--- src/rtl/stack_unit.sv ---
// Stack pointer, address and data generation for the controller's two-byte
// push/pop handshake; also captures popped return address and flags.
module stack_unit #(
  parameter logic [7:0] STACK_TOP   = 8'hFF,
  parameter logic [7:0] STACK_LIMIT = 8'hE0,
  parameter int unsigned PC_WIDTH   = 8
) (
  input  logic                clk,
  input  logic                rst,
  input  logic                stack_op_ongoing,
  input  logic                push_or_pop,
  input  logic                bus_grant,
  output logic                stack_op_end,
  input  logic [PC_WIDTH-1:0] pc_in,
  input  logic [5:0]          flags_in,
  output logic [7:0]          stack_addr,
  output logic [7:0]          stack_wr_data,
  input  logic [7:0]          stack_rd_data,
  output logic [PC_WIDTH-1:0] ret_pc,
  output logic [5:0]          ret_flags,
  output logic [7:0]          sp,
  output logic                stack_err
);

  logic       cnt;
  logic       dir_q;
  logic       dir;
  logic       advance;
  logic [7:0] pc_ext;

  // Direction is latched on the first granted byte so the frame cannot flip mid-way.
  assign dir     = cnt ? dir_q : push_or_pop;
  assign advance = stack_op_ongoing && bus_grant;
  assign stack_op_end = advance && cnt;

  always_comb begin
    pc_ext = '0;
    pc_ext[PC_WIDTH-1:0] = pc_in;
  end

  always_comb begin
    stack_addr    = '0;
    stack_wr_data = '0;
    if (stack_op_ongoing) begin
      if (dir) begin
        stack_addr    = sp;
        stack_wr_data = cnt ? {2'b00, flags_in} : pc_ext;
      end else begin
        stack_addr = sp + 8'd1;
      end
    end
  end

  always_ff @(posedge clk) begin
    if (rst) begin
      sp        <= STACK_TOP;
      cnt       <= 1'b0;
      dir_q     <= 1'b0;
      ret_pc    <= '0;
      ret_flags <= '0;
      stack_err <= 1'b0;
    end else if (advance) begin
      cnt <= ~cnt;
      if (!cnt) dir_q <= push_or_pop;
      if (dir) begin
        sp <= sp - 8'd1;
        if (sp < STACK_LIMIT) stack_err <= 1'b1;
      end else begin
        sp <= sp + 8'd1;
        if (sp == STACK_TOP) stack_err <= 1'b1;
        if (cnt) ret_pc    <= stack_rd_data[PC_WIDTH-1:0];
        else     ret_flags <= stack_rd_data[5:0];
      end
    end else if (!stack_op_ongoing && cnt) begin
      // Abandoned frame: bytes already moved stay moved.
      cnt <= 1'b0;
    end
  end

endmodule

--- config.mk ---
export PLATFORM = ihp-sg13g2
export DESIGN_NAME = stack_unit
export DESIGN_NICKNAME = d
export VERILOG_FILES = /design/src/rtl/stack_unit.sv
export SDC_FILE = /design/constraint.sdc
export NUM_CORES = 1
export LEC_CHECK = 0
export BUFFER_PORTS_ARGS = -buffer_cell sg13g2_buf_2
export CELL_PAD_IN_SITES_DETAIL_PLACEMENT = 1
export CELL_PAD_IN_SITES_GLOBAL_PLACEMENT = 1
export CORE_UTILIZATION = 38
export CTS_CLUSTER_SIZE = 5
export DETAILED_ROUTE_END_ITERATION = 10
export PLACE_DENSITY_LB_ADDON = 0.1
export REMOVE_ABC_BUFFERS = 1
export SYNTH_ARGS = -nofsm -noshare
export SYNTH_HDL_FRONTEND = slang
export SYNTH_SLANG_ARGS = --single-unit
--- constraint.sdc ---
create_clock -name clk -period 1.06 [get_ports clk]
set_input_delay 0.106 -clock clk [delete_from_list [all_inputs] [get_ports clk]]
set_output_delay 0.106 -clock clk [all_outputs]
set_load 0.01 [all_outputs]
# ---- Yosys cells after proc, flatten, opt, wreduce, memory -nomap -nowiden
# Index checks and enable logic that the tools add are counted.
# Widths: inputs -> output; s select.
dict set report totals {
  elab_cells 34
  in_bits 27
  ramBits 0
  romBits 0
  n_memories 0
  latch_bits 0
  output_inout_bits 40
  reg_bits 25
}
dict set report op_classes {
  mul 0
  reduce_logical 9
  n_eq_ne 2
  n_bitwise 2
  div_mod_pow 0
  addsub 2
  muxes 12
  order_cmp 1
  shift 0
}
# operator n
set op_table {}
lappend op_table {{$mux 8} 6}
lappend op_table {{$reduce_and 3->1} 3}
lappend op_table {{$add 8x1->8 const B} 1}
lappend op_table {{$eq 8x8->1 const B} 1}
lappend op_table {{$lt 8x8->1 const B} 1}
lappend op_table {{$sub 8x1->8 const B} 1}
lappend op_table {{$mux 1} 6}
lappend op_table {{$reduce_bool 2->1} 2}
lappend op_table {{$logic_and 1x1->1} 3}
lappend op_table {{$ne 2x1->1 const B} 1}
lappend op_table {{$not 1->1} 2}
lappend op_table {{$logic_not 1->1} 1}

# ---- Logic depth before layout (Yosys ltp)
# Gate-level depths: netlist (run 1).
dict set report logic_depth {
  ltp_word 4
  ltp_mapped 6
  ltp_nobuf 4
}

# ---- Worst setup path after synthesis (run 1)
# Ideal clock, no wire load.
dict set report synth_timing {
  path_type {register -> output}
  startpoint {register sp[1]}
  endpoint {output stack_addr[6]}
  setup_slack_ns 0.043
  n_path_buf 0
  arrival_time_ns 0.911
  stages_incl_launch_ff 5
  path_cell_list {dfrbpq_1 -> nand4_1 -> nor4_1 -> xor2_1 -> and2_1}
}
dict set report synth_between {
  elab_chain_cells 3
}
# element line_no
set synth_rtl {}
lappend synth_rtl {{from (decl)} 21} ;# output logic [7:0] sp,
lappend synth_rtl {{from (signal assigned)} 66} ;# sp <= sp - 8'd1;
lappend synth_rtl {{from (signal assigned)} 69} ;# sp <= sp + 8'd1;
lappend synth_rtl {{$add 8x1->8} 49} ;# stack_addr = sp + 8'd1;
lappend synth_rtl {{$mux 8} 45} ;# if (dir) begin
lappend synth_rtl {{$mux 8} 44} ;# if (stack_op_ongoing) begin
lappend synth_rtl {{to (decl)} 16} ;# output logic [7:0] stack_addr,
# Every way passes these cells.

# ---- Worst setup path in the final report (run 1)
dict set report layout_timing {
  startpoint {register cnt}
  endpoint {output stack_addr[3]}
}
dict set report layout_between {
  elab_chain_cells 3
}
# element line_no
set layout_rtl {}
lappend layout_rtl {{from (decl)} 25} ;# logic cnt;
lappend layout_rtl {{from (signal assigned)} 63} ;# cnt <= ~cnt;
lappend layout_rtl {{$mux 1} --}
lappend layout_rtl {{$mux 8} 45}
lappend layout_rtl {{$mux 8} 44}
# Every way passes these cells.

==> flow_summary.toml, run 1 <==
[clock_network]
cts_root_buf = "buf_4"
cts_tree = "done"
cts_sinks = 25
numCtsBuffers = 5
cts_max_level = 2
cts_buffer_depth = 2
clk_pin_slew_worst_paths_ps = 50
cts_hold_buf = 0
clk_latency_ps = 200

[finish]
utilization = 0.559
diodes = 0
fillers = 542
layout-drive-gt1-share = 0.319
ff_latch_area_um2 = 1230
multi_input_area_um2 = 1470
area_growth_syn_to_layout_pct = 42.3
final_net_count = 343

[floorplanning]
die_w_um = 121
core_um2 = 7110
io_pins = 67
initial_core_util = 0.393
die_y_um = 121
nWellTaps = 0
dieArea_um2 = 14600
rows = 22

[global_routing]
grt_first_pass_wirelength_mm = 11.4
track_usage = 0.0705
grt_pass1_vias = 1779
grt_start_max_net_pins = 9
antenna_found_initial = 0
overflow = 0

[placed_design]
port_buffers = 66
hpwlAfterDp_mm = 5.78
routabilityCongestion = 0.574

[run_status]
outcome = "finished, violations left"
violations = "negative setup slack"

[timing]
hold_violations = 0
drv_fanout = 0
setup_viol = 20
period_share = 1.20
min_period_ps = 1270
layout_setup_ws_ps = -208
slew_headroom = 0.890
tns_ps = -2330
fmax_ghz = 0.789
clock_skew_ps = 4.83
tightest_slew_ps = 275
hold-worst-slack_ps = 76.3
final-max-slew-violation-count = 0
rsz0062_at_grt = "yes"

[power_and_ir_drop]
combinationalPowerShare = 0.211
internal_power_mw = 1.69
pwr-share-seq = 0.604
swShare = 0.217
p_sw_mw = 0.470
p_leak_nw = 180
power.total_mw = 2.16
power_density_nw_per_um2 = 545
peakVddDrop_mv = 4.59
pwr-share-clk = 0.184

[worst_setup_path]
worst-endpoint-required_ps = 950
worst_setup_path_end_kind = "output pin"
setup.worst_path.class = "reg -> out"
arrival_ps = 1160
path_max_fanout = 7
critPathLaunchType = "flip-flop"
reg2reg_slack_ps = -100

[routing]
avgRoutedWirePerCell_um = 24.0
drc = 0
route.metal4.wl_um = 40
ant_nets = 0
vias_per_cell = 5.01
dr.first_iter.drc_count = 45
drt_wl_total_mm = 7.62
first_pass_iters = 4
wl_metal2_mm = 4.08
dr_total_vias = 1588
wl_metal3_mm = 3.50

[yosys]
synth-seq-cells = 25
synthTopCellsByCount = "nand2_1 (33), dfrbpq_1 (25), a21oi_1 (21), and2_1 (17), nor2_1 (13)"
syn_inst = 189
ys_types = 30
yosysSeqAreaShare = 0.439
ys.flop_type = "dfrbpq_1"
yosys.area.top_type_share = 0.439
syn_area_um2 = 2790
yosysTopAreaCell = "dfrbpq_1"
synth_area_leaders = "dfrbpq_1 (44%), nand2_1 (8.6%), a21oi_1 (6.8%)"
syn_avg_cell_area_um2 = 14.8
synth_warnings = 1
yosysMostFrequentCell = "nand2_1"

[job]
drv_cap = 0

[hold_path]
hold_path.class = "in -> reg"
## layer usage
layer   GRT usage  part of all wire
Metal3      0.118              0.46
Metal5          0                 0
Metal4          0            0.0053
Metal2      0.169              0.54
## cells in the final DEF, fill, tap and decap left out, drive strengths merged
| cell type | netlist | routed |
|---|---|---|
| xor2 | 5 | 5 |
| nor3 | 8 | 8 |
| nor2 | 14 | 14 |
| nor2b | 1 | 1 |
| or2 | 4 | 4 |
| dfrbpq | 25 | 25 |
| and2 | 17 | 17 |
| a21oi | 21 | 21 |
| nor4 | 3 | 3 |
| and3 | 4 | 4 |
| o21ai | 5 | 5 |
| xnor2 | 5 | 5 |
| nand3 | 4 | 4 |
| nand2b | 6 | 6 |
| or3 | 2 | 2 |
| a221oi | 1 | 1 |
| nand2 | 34 | 34 |
| nand4 | 1 | 1 |
| buf | 10 | 111 |
| tiehi | 1 | 25 |
| mux2 | 7 | 7 |
| nand3b | 1 | 1 |
| a22oi | 3 | 3 |
| inv | 7 | 10 |
## worst paths after layout
check / from / end / cells past startpoint
setup / recovery: cnt / stack_addr[3] / 6
hold reg to reg: ret_pc[2] / ret_pc[2] / 2
setup reg to reg: cnt / sp[2] / 7
hold / removal: stack_rd_data[6] / ret_pc[6] / 3
## power by group through the flow
stage	Clock, mW	Sequential, mW	Combinational [mW]
detailed placement	0	1.33	0.391
CTS	0.414	1.31	0.425
finish	0.399	1.31	0.457
global placement	0	1.32	0.385
floorplan	0	1.33	0.195
global route	0.440	1.31	0.506
## through the flow
| step | std cells | worst slack [ps] | area, um2 |
|---|---|---|---|
| after floorplan | 203 | -31.9 | 2880 |
| after global placement | 297 | 20.9 | 3700 |
| after detailed placement | 297 | -33.8 | 3700 |
| after CTS | 314 | -183 | 3890 |
| after global routing | 317 | -271 | 3970 |
| final | 317 | -208 | 3970 |
## cell type report
class	instances	area share
timing repair buffer	106	0.242
clock buffer	5	0.0183
clock inverter	3	0.00411
inverter	7	0.0100
multi-input combinational	146	0.371
sequential	25	0.310
tie	25	0.0457
## critical path, stage by stage (launching register included)
cell and delay [ps]:
dfrbpq_1 190, mux2_2 240, buf_8 120, nor3_2 120
xnor2_1 110, and2_1 100, buf_2 80
## flip-flops by register name (all words and copies together), names as in the netlist
name / cells
ret_flags: 6
stack_err: 1
cnt: 1
sp: 8
dir_q: 1
ret_pc: 8
## cell families after synthesis
| family | share of synthesized area |
|---|---|
| and+or+nand+nor | 0.314 |
| AOI/OAI and AO/OA | 0.101 |
| DFF | 0.439 |
| buffers and inverters | 0.0455 |
| xor gates and xnor gates | 0.0520 |
| muxes | 0.0461 |
| other | 0.00260 |
## what timing repair did
item,4_1_cts,5_1_grt
gates resized for setup,11,15
setup buffers,10,6
setup endpoints to repair,19,28
pin swaps,11,15
Note: power is estimated with default switching activity, not from simulation.
==> inputs of run 2 (changes only) <==
--- a/config.mk
+++ b/config.mk
@@ -8,6 +8,7 @@
 export BUFFER_PORTS_ARGS = -buffer_cell sg13g2_buf_2
 export CELL_PAD_IN_SITES_DETAIL_PLACEMENT = 1
 export CELL_PAD_IN_SITES_GLOBAL_PLACEMENT = 1
+export CORE_ASPECT_RATIO = 1.25
 export CORE_UTILIZATION = 38
 export CTS_CLUSTER_SIZE = 5
 export DETAILED_ROUTE_END_ITERATION = 10
==> flow_summary.toml, run 2 (synthesized netlist as in run 1, its figures left out) <==
[floorplanning]
io_pins = 67
dieArea_um2 = 14600
die_w_um = 112
rows = 24
initial_core_util = 0.403
nWellTaps = 0
core_um2 = 6920
die_y_um = 131

[timing]
tightest_slew_ps = 197
rsz0062_at_grt = "yes"
min_period_ps = 1250
slew_headroom = 0.921
clock_skew_ps = 5.37
drv_fanout = 0
final-max-slew-violation-count = 0
setup_viol = 19
layout_setup_ws_ps = -194
fmax_ghz = 0.798
period_share = 1.18
hold_violations = 0

[worst_setup_path]
worst-endpoint-required_ps = 950
setup.worst_path.class = "reg -> out"
worst_setup_path_end_kind = "output pin"
path_max_fanout = 5
arrival_ps = 1150
critPathLaunchType = "flip-flop"

[routing]
dr.first_iter.drc_count = 80
vias_per_cell = 5.01
wl_metal2_mm = 4.51
avgRoutedWirePerCell_um = 22.9
drt_wl_total_mm = 7.20
wl_metal3_mm = 2.57
drc = 0
ant_nets = 0
route.metal4.wl_um = 118
first_pass_iters = 4
dr_total_vias = 1572

[clock_network]
cts_buffer_depth = 2
cts_max_level = 2
numCtsBuffers = 5
cts_hold_buf = 0
cts_root_buf = "buf_4"
cts_tree = "done"
cts_sinks = 25
clk_latency_ps = 200
clk_pin_slew_worst_paths_ps = 50

[power_and_ir_drop]
power.total_mw = 2.14
p_leak_nw = 174
power_density_nw_per_um2 = 546
peakVddDrop_mv = 4.33

[finish]
reg.largest.list = "ret_pc: 8 flops, sp: 8 flops, ret_flags: 6 flops"
area_growth_syn_to_layout_pct = 40.3
final_common_cell = "buf_2"
layout-drive-gt1-share = 0.303
final_net_count = 340
fillers = 525
final_cell_mix = "buf_2 (75), nand2_1 (32), buf_1 (26), tiehi (25), dfrbpq_1 (22)"
diodes = 0

[placed_design]
routabilityCongestion = 0.476
place_ws_ps = -26.3
hpwlAfterDp_mm = 5.80
port_buffers = 66

[hold_path]
hold_path.class = "in -> reg"

[global_routing]
grt_first_pass_wirelength_mm = 11.0
antenna_found_initial = 0
grt_start_max_net_pins = 9
overflow = 0
grt_pass1_vias = 1624
track_usage = 0.0691

[run_status]
violations = "negative setup slack"
outcome = "finished, violations left"

[job]
drv_cap = 0
==> run 2: final timing paths <==
check                                from            end  slack [ps]  cells after the start
worst max-delay path                  cnt  stack_addr[7]        -190                      6
worst min-delay path                  rst      ret_pc[4]          70                      2
worst max register to register        cnt          sp[5]         -40                      7
worst min register to register  ret_pc[3]      ret_pc[3]         300                      2
==> run 2: metal layers <==
layer,up-vias,GRT usage,part of all wire
Metal5,-,0,0
Metal4,0,0,0.016
Metal3,21,0.0909,0.36
Metal2,679,0.198,0.63
Metal1,872,-,-
==> run 2: metrics by stage <==
step                cell area, um2  hold WS, ps  utilization  setup TNS [ps]  cells
finish                        3920         70.0        0.566           -1940    314
global route                  3920         65.9        0.566           -4140    314
CTS                           3860         58.9        0.557           -2320    309
detailed placement            3690          281        0.532            -129    295
global placement              3690          282        0.532           -93.2    295
floorplan                     2880          159            -            -122    203
==> run 2: cell type report <==
| cell class | instances | area (um2) | share of cell area |
|---|---|---|---|
| multi-input combinational | 146 | 1460 | 0.373 |
| sequential | 25 | 1230 | 0.314 |
| timing repair buffer | 103 | 916 | 0.234 |
| tie | 25 | 181 | 0.0463 |
| clock buffer | 5 | 72.6 | 0.0185 |
| inverter | 7 | 38.1 | 0.00973 |
| clock inverter | 3 | 16.3 | 0.00417 |
==> run 2: worst max-delay path, stage by stage, from the launching register on <==
cell and delay [ps]:
dfrbpq_1 200, mux2_2 210, buf_1 110, nor4_2 120
xor2_1 130, and2_1 100, buf_2 80
==> run 2: timing repair <==
item | CTS | global route
setup buffers | 6 | 6
pin swaps | 4 | 5
gates resized for setup | 10 | 4
setup endpoints to repair | 21 | 31
==> run 2: power by group <==
group | internal [mW] | switching [mW] | total, mW
logic | 0.207 | 0.219 | 0.427
clock network | 0.183 | 0.222 | 0.405
registers | 1.29 | 0.0194 | 1.31
